--- config.mk ---
export PLATFORM = ihp-sg13g2
export DESIGN_NAME = seq1011_detector
export DESIGN_NICKNAME = d
export VERILOG_FILES = /design/src/rtl/seq_det_pkg.sv /design/src/rtl/seq_gap_timer.sv /design/src/rtl/seq1011_detector.sv
export SDC_FILE = /design/constraint.sdc
export NUM_CORES = 1
export LEC_CHECK = 0
export BUFFER_PORTS_ARGS = -buffer_cell sg13g2_buf_2
export CORE_AREA = 20 20 83 86
export CTS_CLUSTER_DIAMETER = 200
export CTS_CLUSTER_SIZE = 4
export DETAILED_ROUTE_END_ITERATION = 12
export DIE_AREA = 0 0 103 106
export PLACE_DENSITY_LB_ADDON = 0.2
export SLEW_MARGIN = 20
export SYNTH_ARGS = -nofsm -noshare
export SYNTH_HDL_FRONTEND = slang
export SYNTH_SLANG_ARGS = --single-unit
export TNS_END_PERCENT = 30
--- constraint.sdc ---
create_clock -name clk -period 2 [get_ports clk]
set_input_delay 0.2 -clock clk [delete_from_list [all_inputs] [get_ports clk]]
set_output_delay 0.2 -clock clk [all_outputs]
set_load 0.005 [all_outputs]
--- src/rtl/seq_det_pkg.sv ---
// Shared types and constants for the 1011 serial sequence detector.
//   seq_state_t  : detector progress (how much of 1011 has been seen so far)
//   SEQ_PATTERN  : the pattern searched for, MSB presented first
package seq_det_pkg;

    typedef enum logic [1:0] {
        S_IDLE = 2'd0,  // nothing useful seen
        S_1    = 2'd1,  // "1"
        S_10   = 2'd2,  // "10"
        S_101  = 2'd3   // "101", a following 1 completes the pattern
    } seq_state_t;

    localparam logic [3:0] SEQ_PATTERN = 4'b1011;

endpackage : seq_det_pkg

--- src/rtl/seq_gap_timer.sv ---
// Stall watchdog for the sequence detector.
// Counts consecutive cycles without a qualified bit while a partial pattern
// is in progress and raises a combinational abort strobe on the GAP_MAX-th
// stalled cycle. A stall of GAP_MAX-1 cycles is tolerated.
// Ports:
//   clk        in   rising-edge clock
//   rst_n      in   synchronous reset, active-low
//   active     in   detector is in a non-idle state
//   bit_valid  in   a qualified bit is presented this cycle
//   timeout    out  abort strobe, valid in the same cycle (combinational)
module seq_gap_timer #(
    parameter int GAP_MAX = 4
) (
    input  logic clk,
    input  logic rst_n,
    input  logic active,
    input  logic bit_valid,
    output logic timeout
);

    // GAP_MAX=1 would give a zero-width counter; keep at least one bit.
    localparam int GW = (GAP_MAX > 1) ? $clog2(GAP_MAX) : 1;
    localparam logic [GW-1:0] GAP_LAST = GW'(GAP_MAX - 1);

    logic [GW-1:0] gap_q;
    logic [GW-1:0] gap_d;
    logic          stalled;

    assign stalled = active & ~bit_valid;
    assign timeout = stalled & (gap_q == GAP_LAST);

    // Any qualified bit or an idle detector restarts the count; the aborting
    // cycle also clears it because the detector returns to idle.
    always_comb begin
        gap_d = gap_q;
        if (!stalled || timeout) begin
            gap_d = '0;
        end else begin
            gap_d = gap_q + 1'b1;
        end
    end

    always_ff @(posedge clk) begin
        if (!rst_n) begin
            gap_q <= '0;
        end else begin
            gap_q <= gap_d;
        end
    end

endmodule : seq_gap_timer

--- src/rtl/seq1011_detector.sv ---
// Mealy detector for the serial pattern 1-0-1-1 on a qualified bit stream.
// Handshake: bit_in is consumed only in cycles where bit_valid=1; there is
// no back-pressure, the detector accepts every qualified bit.
// Ports:
//   clk          in   rising-edge clock
//   rst_n        in   synchronous reset, active-low
//   bit_in       in   serial data bit
//   bit_valid    in   bit_in is qualified this cycle
//   cnt_clr      in   synchronous clear of match_count (wins over a match)
//   match        out  combinational: final '1' of 1011 presented this cycle
//   match_q      out  match delayed by one clock
//   match_count  out  saturating number of matches since reset/clear
//   busy         out  a partial pattern is in progress (state != S_IDLE)
module seq1011_detector
    import seq_det_pkg::*;
#(
    parameter bit OVERLAP = 1'b1,
    parameter int CNT_W   = 8,
    parameter int GAP_MAX = 4
) (
    input  logic             clk,
    input  logic             rst_n,
    input  logic             bit_in,
    input  logic             bit_valid,
    input  logic             cnt_clr,
    output logic             match,
    output logic             match_q,
    output logic [CNT_W-1:0] match_count,
    output logic             busy
);

    localparam logic [CNT_W-1:0] CNT_MAX = '1;

    seq_state_t       state_q;
    seq_state_t       state_d;
    logic             match_d;
    logic             match_q_r;
    logic [CNT_W-1:0] cnt_q;
    logic [CNT_W-1:0] cnt_d;
    logic             timeout;

    seq_gap_timer #(
        .GAP_MAX (GAP_MAX)
    ) u_gap_timer (
        .clk       (clk),
        .rst_n     (rst_n),
        .active    (state_q != S_IDLE),
        .bit_valid (bit_valid),
        .timeout   (timeout)
    );

    // Next state and Mealy output. bit_in is only looked at under bit_valid,
    // so an undriven bit_in during stalls cannot reach the state or match.
    always_comb begin
        state_d = state_q;
        match_d = 1'b0;
        if (bit_valid) begin
            unique case (state_q)
                S_IDLE:  state_d = bit_in ? S_1 : S_IDLE;
                S_1:     state_d = bit_in ? S_1 : S_10;
                S_10:    state_d = bit_in ? S_101 : S_IDLE;
                S_101: begin
                    if (bit_in) begin
                        match_d = 1'b1;
                        // With overlap the trailing 1 starts the next pattern.
                        state_d = OVERLAP ? S_1 : S_IDLE;
                    end else begin
                        state_d = S_10;
                    end
                end
                default: state_d = S_IDLE;
            endcase
        end else if (timeout) begin
            state_d = S_IDLE;
        end
    end

    // Clear takes priority over a coincident match; saturate instead of wrap.
    always_comb begin
        cnt_d = cnt_q;
        if (cnt_clr) begin
            cnt_d = '0;
        end else if (match && (cnt_q != CNT_MAX)) begin
            cnt_d = cnt_q + 1'b1;
        end
    end

    always_ff @(posedge clk) begin
        if (!rst_n) begin
            state_q   <= S_IDLE;
            match_q_r <= 1'b0;
            cnt_q     <= '0;
        end else begin
            state_q   <= state_d;
            match_q_r <= match;
            cnt_q     <= cnt_d;
        end
    end

    assign match       = rst_n & match_d;
    assign match_q     = match_q_r;
    assign match_count = cnt_q;
    assign busy        = (state_q != S_IDLE);

endmodule : seq1011_detector
; Word-level counts from Yosys, hierarchy flattened
; Index checks and enable logic that the tools add are counted.
[classes]
reduce_logical = 9
mux = 9
bitwise_logic = 5
n_addsub = 2
eq_ne = 5
[op_table]
columns = cell, n
row1 = "8-bit by 1-bit adder with 8-bit output, second input constant", 1
row2 = 2-bit two-way mux, 4
row3 = "8-bit inequality test, second input constant", 1
row4 = "2-bit equality test, second input constant", 3
row5 = 2-bit one-hot mux with 3 select lines, 1
row6 = 2-bit OR reduction, 3
row7 = 1-bit two-way mux, 4
row8 = 2-bit nonzero test, 2
row9 = 1-bit bitwise AND, 3
row10 = "2-bit by 1-bit adder with 2-bit output, second input constant", 1
row11 = "2-bit by 1-bit equality test with 1-bit output, second input constant", 1
row12 = 2-bit logical NOT, 1
row13 = 1-bit NOT, 2
row14 = 1-bit logical AND, 1
row15 = 1-bit logical NOT, 1
row16 = 1-bit logical OR, 1
[word_totals]
inputBits = 5
register_bits = 13

; Logic depth before layout (Yosys ltp)
; Gate-level depths: netlist of the first run.
[depth]
word_depth = 5
ltp_mapped = 4
ltp_nobuf = 4

; Hierarchy
; From an unflattened synthesis of the first run, not the netlist that was laid out.
[hier_totals]
hier_cells = 75
area_unflattened_um2 = 1222.9
[by_module_without_submodules]
columns = module, instances, area_each_um2, cells_per_inst
row1 = seq1011_detector, 1, 1055.9, 66
row2 = seq_gap_timer, 1, 166.9, 9

; Least setup slack after synthesis of the first run
; Ideal clock, no wire load.
[synth_timing]
path_type = register -> register
start = register cnt_q[1] (netlist: match_count[1])
end = register cnt_q[6] (netlist: match_count[6])
arrival_time_ns = 0.759
synth_period_minus_slack_ns = 0.882
stages_incl_launch_ff = 5
path_slack_ns = 1.118
path_buffers = 0
setup_time_ns = 0.123
required_time_ns = 1.877
cell_sequence = dfrbpq_1 nand4_1 nor3_2 and4_1 nor3_1
[synth_between]
elab_chain_cells = 2
elab_cells_between_ends = 3
cone_classes = add/sub (1) / eq/ne (1) / reduce/logical (1)
[synth_lines]
columns = element, line_no
row1 = from (decl), seq1011_detector.sv:38  ; logic [CNT_W-1:0] cnt_q;
row2 = from (signal assigned), seq1011_detector.sv:96  ; cnt_q <= cnt_d;
row3 = "parallel branches: the longest is 2 deep, another holds 8-bit by 1-bit adder with 8-bit output", --
; Parallel ways; which one is timed is not known.
; A chain may end at the register's enable or synchronous reset.

; Worst setup path after layout of the first run
; Same ends and word-level chain as after synthesis.

==> impl_results.md, run 1 <==
- Status: complete, no violations
- Crit path launch type: flip-flop
- Final period util: 0.513
- Final setup fails: 0
- R2R Path Start: match_count[1]
- Reg2Reg Setup Slack: around 0.97 ns
- Count of cell types in the netlist: 20
- Iteration-0 DRC Markers: 34
- Synth area leaders: dfrbpq_1 55%, nor2_1 5.7%, a21oi_1 4.7%, and4_1 3.8%, nand4_1 3.8%
- H-tree levels: 1
- Placed Instances: 95
- Die X: 103 um
- WP data arrival: 1.09 ns
- R2R Path End: match_count[6]
- Wirelength per Cell: approximately 21 um
- Post-CTS Hold Buffers: 0
- TritonCTS clock tree: done
- Worst VDD drop: roughly 1300 uV
- Worst hold path stage count: 2
- Grt total ovfl: 0
- Yosys reg bits: 13
- Synthesized area per cell: between 15 and 20 um2
- Drt drc: 0
- DP Worst Slack: between 0.9 and 1 ns
- DP Area: ~1400 um2
- Die area: 10,900 um2
- Critical Setup Path Class: reg -> reg
- Sink Count: 13
- Max incr delay on CP: roughly 0.26 ns
- Vias in the first global route: a little under 600
- GPL Wtd Cong: 0.472
- Yosys top cell area share: 0.551
- Total wire length: a little over 2000 um
- Nets@finish: 105
- CTS Root Cell: buf_2
- Post-synth top area cell: dfrbpq_1
- GRT Total Usage: 0.0282
- Max-fanout violation count: 0
- Total of max-cap violations: 0
- I/O pin count: 16
- Comb pwr share: 0.035
- Slew Viols, Final: 0
- CTS Buf Count: 3
- Hold EP: state_q[0]
- Area delta synth->final: 22.1%
- FMAX: slightly below 1000 MHz
- Share of cells above drive strength 1: 0.192
- DR vias: approximately 550
- Pin count of the biggest net entering global routing: 9
- Post-route ant nets: 0
- Core area: between 3000 and 4000 um2
- R2R cell count: 4
- Internal Power: between 0.3 and 0.4 mW
- Vias per cell: ~5.5
- Diode count: 0
- Clk slew on worst S/H paths: 0.08 ns
- Switching fraction of total power: 0.143
- Final instance area: 1410 um2
- Required @ worst endpoint: 2.07 ns
- Clk pwr share: 0.190
- Non-Filler Instances: 99
- Initial antenna violation count: 0
- Slowest cell on the critical path: dfrbpq_1
- Crit-path cells: nand4_1 > nor3_2 > and4_1 > nor3_1
- Tightest Pin Transition: ~0.23 ns
- Fin util: 0.374
- Max Clock Skew: about 0.0046 ns
- Crit path max fanout: 7
- Delay-heaviest family, CP: simple AND/OR/NAND/NOR gates
- Hold Vio Cnt, Final: 0
- RSZ-0062 raised after global routing: no
- Port-buffer cells: 15
- HP Class: in -> reg
- Post-CTS Repair Setup Buffers: 0
- Synth top cells by count: 13 x dfrbpq_1, 9 x nor2_1, 6 x a21oi_1
- Worst Path Buf+Inv: 0
- Dominant cell by count in the synthesized netlist: dfrbpq_1
- Clk buf depth: 2
- Fin crit period: between 1 and 1.5 ns
- Final hold slack: approximately 0.21 ns
- Warnings from Yosys: 1
- Leak pwr: 149 nW
- Pwr dens: ~320 nW/um2
- Rel. slew slack: 0.909
- DP HPWL: between 1500 and 2000 um
- FP Rows: 16
- CP endpoint kind: flip-flop
- Final worst slack: 0.974 ns
- Initial Utilization: 0.306
- Worst-Skew Late Latency: 0.18 ns
- First drt pass iteration count: 4
- Post-cts resize count: 0
- Setup TNS: 0 ns
- Most frequently used flop master after synthesis: dfrbpq_1
- Min-delay src: rst_n
- Reg power frac: 0.776
- Die height: 106 um
- Sw power: 0.0649 mW
- First-pass GRT wire length: around 3300 um
- Mapped cell area: approximately 1200 um2
- Tap cells: 0
- Post-synthesis sequential area ratio: 0.551
- Cells after Synth: a little under 70
- Power Total: roughly 0.45 mW
-- how the worst max path moves through the flow --
stage | slack, ns | cells after the start | startpoint | to
after global placement | 0.95 | 5 | rst_n | match_count[6]
after global routing | 0.89 | 4 | match_count[1] | match_count[6]
final | 0.97 | 4 | match_count[1] | match_count[6]
after CTS | 0.97 | 4 | match_count[1] | match_count[6]
after floorplan | 1.12 | 4 | match_count[1] | match_count[6]
after detailed placement | 0.95 | 5 | rst_n | match_count[6]
-- metal layers --
layer / wire length [um] / up-vias / GRT usage
Metal4: 60 / 0 / 0
Metal5: 0 / - / 0
Metal1: - / 301 / -
Metal2: 1120 / 229 / 0.0768
Metal3: 874 / 17 / 0.0415
-- sequential cells by signal (all words and copies together) (netlist names) --
signal / cells
match_q: 1
state_q: 2
u_gap_timer.gap_q: 2
match_count: 8
-- area by class of cell --
type	instances	area, um2
multi-input combinational	51	495
timing repair buffer	15	136
tie	13	94.3
inverter	3	16.3
fill	257	2360
clock buffer	3	27.2
clock inverter	1	5.44
sequential	13	637
-- power by group through the flow --
stage               clock [mW]  sequential, mW  combinational (mW)
global route            0.0990           0.350              0.0180
CTS                     0.0924           0.350              0.0155
floorplan                    0           0.359             0.00910
finish                  0.0858           0.351              0.0157
global placement             0           0.359              0.0154
detailed placement           0           0.359              0.0155
-- cell families (layout without fill, tap and decap cells) --
family / Yosys count / in the layout / synth area share
buffers and inverters: 3 / 22 / 0.0141
AO/OA/AOI/OAI: 12 / 12 / 0.100
AND/OR/NAND/NOR: 38 / 38 / 0.316
XOR/XNOR: 1 / 1 / 0.0126
flip-flops: 13 / 13 / 0.551
other: 1 / 13 / 0.00628
-- placed cells by master (no fill, tap or decap), drive strengths merged --
master,n
nor2b,2
inv,4
nor3,5
dfrbpq,13
o21ai,4
nand3,4
a21o,2
tiehi,13
nand3b,1
nand2,3
buf,18
and2,3
and3,2
a21oi,6
nand4,4
or2,1
nor2,9
xnor2,1
nand2b,1
and4,3
Power figures use the tool's default switching activity.
==> inputs of run 2 (changes only) <==
Clock period 2 ns to 0.86 ns, I/O delays scaled along.
==> run 2 against run 1 <==
  * The flow now finishes with violations (negative setup slack)
  * Sequential cell count unchanged
  * Setup slack got worse by 1.0 ns
  * Wire length rose by 8.3%
  * Clock-buffer cell count unchanged
  * Worst hold slack got worse by 0.092 ns
  * Utilization is 4.9 points higher
  * Clock skew decreased by 0.0015 ns
  * Global-route usage up 0.32 points
  * Fmax increased by 12%
  * Critical path type unchanged
  * Largest power group unchanged
==> impl_results.md, run 2 (synthesis gave the netlist of run 1 again) <==
- CTS Buf Count: 3
- Port-buffer cells: 15
- Sink Count: 13
- Final period util: 1.07
- Total wire length: 2230 um
- Clk slew on worst S/H paths: 0.08 ns
- Status: finished with violations
- Switching fraction of total power: 0.145
- Routed length on Metal3: around 1000 um
- Comb pwr share: 0.040
- Final worst slack: -0.0563 ns
- Core area: 3770 um2
- CTS Root Cell: buf_2
- Crit path launch type: flip-flop
- Tightest Pin Transition: around 0.15 ns
- Max Clock Skew: roughly 0.0031 ns
- Reg2Reg Setup Slack: -0.06 ns
- Initial Utilization: 0.306
- R2R Path Start: match_count[0]
- I/O pin count: 16
- GRT Total Usage: 0.0314
- Share of cells above drive strength 1: 0.237
- R2R cell count: 6
- Nets@finish: 124
- Critical Path Source: match_count[0]
- Clk pwr share: 0.190
- RSZ-0062 raised after global routing: yes
- Clk buf depth: 2
- Largest register FFs: 8
- Worst-Skew Late Latency: 0.18 ns
- Rel. slew slack: 0.939
- GPL Wtd Cong: ~0.5
- Post-route ant nets: 0
- Crit-path cells: buf_8 > nand4_1 > nor2_1 > buf_2 > a21o_1 > and3_1
- Commonest non-fill, non-tap cell in the layout: buf_2
- FMAX: about 1100 MHz
- Worst VDD drop: about 3000 uV
- Worst hold path stage count: 4
- DR vias: between 600 and 700
- R2R Path End: match_count[2]
- Diode count: 0
- CP Depth: 6
- Vias in the first global route: around 640
- Slew Viols, Final: 0
- Critical Setup Path Class: reg -> reg
- Commonest cells after routing, fill and taps aside: 19 x buf_2, 16 x buf_1, 13 x tiehi, 8 x nor2_1, 8 x dfrbpq_1
- Die area: 10,900 um2
- Die height: between 100 and 150 um
- H-tree levels: 1
- Tap cells: 0
- Slowest cell on the critical path: dfrbpq_2
- Final hold slack: about 0.12 ns
- Fin crit period: just over 0.9 ns
- Pwr dens: approximately 660 nW/um2
- TritonCTS clock tree: done
- Vias per cell: between 5 and 6
- Power Total: between 1 and 1.5 mW
- Metal4 wire len: 3 um
- Grt total ovfl: 0
- Delay-heaviest family, CP: simple AND/OR/NAND/NOR gates
- Internal Power: between 0.9 and 1 mW
- Post-CTS Hold Buffers: 0
- Wirelength per Cell: 18.9 um
- Metal2 WL: ~1200 um
- DP HPWL: about 1800 um
- Reg power frac: 0.771
- Required @ worst endpoint: about 0.9 ns
- Failing checks: negative setup slack
- Iteration-0 DRC Markers: 9
- Die X: a little over 100 um
- FP Rows: 16
- Sw power: 0.154 mW
- Fin util: 0.423
- Max incr delay on CP: 0.22 ns
- CP endpoint kind: flip-flop
- HP Class: in -> reg
- CP endpoint: match_count[2]
- Initial antenna violation count: 0
- Area delta synth->final: 38.1%
- Leak pwr: between 100 and 150 nW
- First-pass GRT wire length: approximately 3700 um
- Final setup fails: 7
- First drt pass iteration count: 3
- WP data arrival: around 1 ns
- Hold Vio Cnt, Final: 0
- Total of max-cap violations: 0
- Drt drc: 0
- Pin count of the biggest net entering global routing: 8
- Max-fanout violation count: 0
- Worst Path Buf+Inv: 2
- Crit path max fanout: 6
==> run 2: cell count changes in the layout (fill, tap and decap cells not counted) <==
cell and delta:
buf_8 +2, buf_1 +16, nor2_1 -1, dfrbpq_1 -5
nor2_2 +1, dfrbpq_2 +5, buf_2 +1
==> run 2: layer usage <==
layer / part of all wire / up-vias / global-route usage
Metal5: 0 / - / 0
Metal4: 0.0013 / 0 / 0
Metal3: 0.44 / 2 / 0.0497
Metal2: 0.56 / 258 / 0.0805
Metal1: - / 341 / -
==> run 2: power groups by stage <==
stage               logic (mW)  clock network, mW  registers [mW]
floorplan               0.0212                  0           0.835
global placement        0.0409                  0           0.834
detailed placement      0.0414                  0           0.835
CTS                     0.0415              0.214           0.814
global route            0.0487              0.234           0.813
finish                  0.0419              0.201           0.817
==> run 2: layout make-up <==
class | count | area (um2)
Fill cell | 242 | 2180
Sequential cell | 13 | 646
Multi-Input combinational cell | 51 | 499
Timing Repair Buffer | 34 | 308
Tie cell | 13 | 94.3
Clock buffer | 3 | 27.2
Inverter | 3 | 16.3
Clock inverter | 1 | 5.44
==> run 2: repair_timing <==
item | CTS | global route
resized for setup | 2 | 2
endpoints found under the setup margin | 9 | 9
hold endpoints to repair | 0 | 0
setup buffers | 3 | 2
pin swaps | 7 | 4
==> run 2: worst min-delay path by stage <==
stage                    startpoint                    to  slack [ns]
6_report                     bit_in            state_q[1]        0.12
5_1_grt                   bit_valid  u_gap_timer.gap_q[1]        0.13
4_1_cts                      bit_in            state_q[1]        0.11
3_5_place_dp   u_gap_timer.gap_q[0]  u_gap_timer.gap_q[0]        0.28
3_3_place_gp   u_gap_timer.gap_q[0]  u_gap_timer.gap_q[0]        0.27
2_1_floorplan                 rst_n            state_q[0]        0.17
==> run 2: metrics by stage <==
step | TNS [ns] | setup WS (ns) | std cells | instance area [um2]
6_report | -0.179 | -0.0563 | 118 | 1600
5_1_grt | -0.810 | -0.118 | 118 | 1600
4_1_cts | -0.242 | -0.0690 | 116 | 1580
3_5_place_dp | -0.360 | -0.0730 | 109 | 1490
3_3_place_gp | -0.207 | -0.0421 | 109 | 1490
2_1_floorplan | 0 | 0.000928 | 80 | 1250
==> run 2: worst min-delay path, delay by kind of cell <==
kind | cells | cell delay, ns
AO/OA/AOI/OAI | 1 | 0.05
AND/OR/NAND/NOR | 2 | 0.07
buffers and inverters | 1 | 0.07
==> inputs of run 3 (changes only) <==
Settings changed: CORE_AREA 20 20 83 86 to unset, CORE_MARGIN set to 20, CORE_UTILIZATION set to 25, DIE_AREA 0 0 103 106 to unset.
==> run 3 against run 2 <==
  * Register-to-register slack better by 0.02 ns
  * Sequential share of layout area decreased by 0.52 points
  * Via count increased by 2.7%
  * Utilization fell by 5.0 points
  * Clock power barely moved
  * Total power is 0.25% higher
  * The run still ends with negative setup slack unresolved
  * Sequential power barely moved
  * Cell count is 1.7% higher
==> impl_results.md, run 3 (synthesis gave the netlist of run 1 again) <==
- Status: finished with violations
- Failing checks: negative setup slack
- Critical Setup Path Class: reg -> reg
- Final period util: 1.04
- First-pass GRT wire length: between 3000 and 4000 um
- Pin count of the biggest net entering global routing: 8
- Power Total: about 1.1 mW
- Max Clock Skew: ~0.0060 ns
- CTS Root Cell: buf_2
- Final instance area: approximately 1600 um2
- First drt pass iteration count: 4
- I/O pin count: 16
- Reg power frac: 0.769
- Area delta synth->final: 40.3%
- DP Worst Slack: -0.0446 ns
- Share of cells above drive strength 1: 0.275
- Clk slew on worst S/H paths: roughly 0.080 ns
- Final setup fails: 5
- Hold Vio Cnt, Final: 0
- WP data arrival: 0.97 ns
- Diode count: 0
- RSZ-0062 raised after global routing: yes
- Worst VDD drop: between 3000 and 4000 uV
- DP Area: around 1500 um2
- Sw power: 0.157 mW
- Crit path max fanout: 7
- DR vias: between 600 and 700
- Tap cells: 0
- Routed length on Metal3: 927 um
- Clk buf depth: 2
- Total of max-cap violations: 0
- CP endpoint kind: flip-flop
- Worst-Skew Late Latency: approximately 0.18 ns
- Die height: between 100 and 150 um
- Port-buffer cells: 15
- Final worst slack: -0.0386 ns
- Clk pwr share: 0.191
- Fin crit period: 0.899 ns
- Number of fill cells: approximately 300
- Total wire length: around 2300 um
- Post-route ant nets: 0
- Metal4 wire len: approximately 48 um
- Wirelength per Cell: about 19 um
- Commonest cells after routing, fill and taps aside: 19 x buf_2, 19 x buf_1, 13 x tiehi, 7 x dfrbpq_1
- Rel. slew slack: 0.932
- Iteration-0 DRC Markers: 19
- Max-fanout violation count: 0
- Internal Power: 0.906 mW
- Nets@finish: around 130
- Die X: between 100 and 150 um
- Drt drc: 0
- Metal2 WL: roughly 1300 um
- Final hold slack: roughly 0.080 ns
- GRT Total Usage: 0.0299
- H-tree levels: 1
- CTS Buf Count: 3
- Core area: between 4000 and 5000 um2
- DP HPWL: approximately 1800 um
- HP Class: in -> reg
- GPL Wtd Cong: 0.474
- Setup TNS: -0.128 ns
- Die area: around 12,000 um2
- Comb pwr share: 0.040
- Grt total ovfl: 0
- Switching fraction of total power: 0.147
- Leak pwr: about 170 nW
- Initial Utilization: 0.266
- Sink Count: 13
- FP Rows: 17
- Initial antenna violation count: 0
- FMAX: ~1100 MHz
- Required @ worst endpoint: around 0.93 ns
- TritonCTS clock tree: done
- Post-CTS Hold Buffers: 0
- Largest register FFs: 8
- Vias in the first global route: 635
- Tightest Pin Transition: 0.172 ns
- Slew Viols, Final: 0
- Vias per cell: approximately 5.1
- Crit path launch type: flip-flop
- Pwr dens: approximately 660 nW/um2
## run 3: cell types whose count changed in the layout (fill, tap and decap cells not counted), sizes merged
cell | before | now
buf | 37 | 39
## run 3: cell type report
| type | count | area, um2 | area share |
|---|---|---|---|
| flip-flops and latches | 13 | 648 | 0.399 |
| multi-input cells | 51 | 524 | 0.323 |
| repair buffers | 36 | 307 | 0.189 |
| tie cells | 13 | 94.3 | 0.0582 |
| clock buffers | 3 | 27.2 | 0.0168 |
| inverters | 3 | 16.3 | 0.0101 |
| clock inverters | 1 | 5.44 | 0.00336 |
## run 3: per-layer routing
metal	track usage	share of wire	vias to the layer above
Metal5	0	0	-
Metal4	0	0.021	0
Metal3	0.0411	0.40	12
Metal2	0.0837	0.58	260
Metal1	-	-	345
## run 3: critical path, stage by stage, from the launching register on
cell      delay, ns
dfrbpq_2       0.21
nand4_1        0.15
nor3_2         0.14
buf_8          0.11
and4_1         0.14
nor3_2         0.04
## run 3: power by group through the flow
stage	registers (mW)	clock network, mW	logic (mW)
2_1_floorplan	0.835	0	0.0212
3_3_place_gp	0.835	0	0.0413
3_5_place_dp	0.835	0	0.0415
4_1_cts	0.816	0.214	0.0418
5_1_grt	0.816	0.226	0.0489
6_report	0.817	0.203	0.0423
## run 3: metrics by stage
stage / std cells / utilization
after floorplan: 80 / -
after global placement: 113 / 0.349
after detailed placement: 113 / 0.349
after CTS: 119 / 0.361
after global routing: 120 / 0.373
final: 120 / 0.373
## run 3: path summary, 6_finish.rpt
kind | to | slack (ns) | from | cells past startpoint
hold reg to reg | u_gap_timer.gap_q[0] | 0.30 | u_gap_timer.gap_q[0] | 1
setup reg to reg | match_count[5] | -0.04 | match_count[2] | 5
hold / removal | state_q[1] | 0.08 | rst_n | 2
setup / recovery | match_count[5] | -0.04 | match_count[2] | 5
## run 3: timing repair
action | in CTS | in global routing
setup buffers | 2 | 1
gates resized for setup | 2 | 6
setup endpoints to repair | 5 | 9
pin swaps | 11 | 6
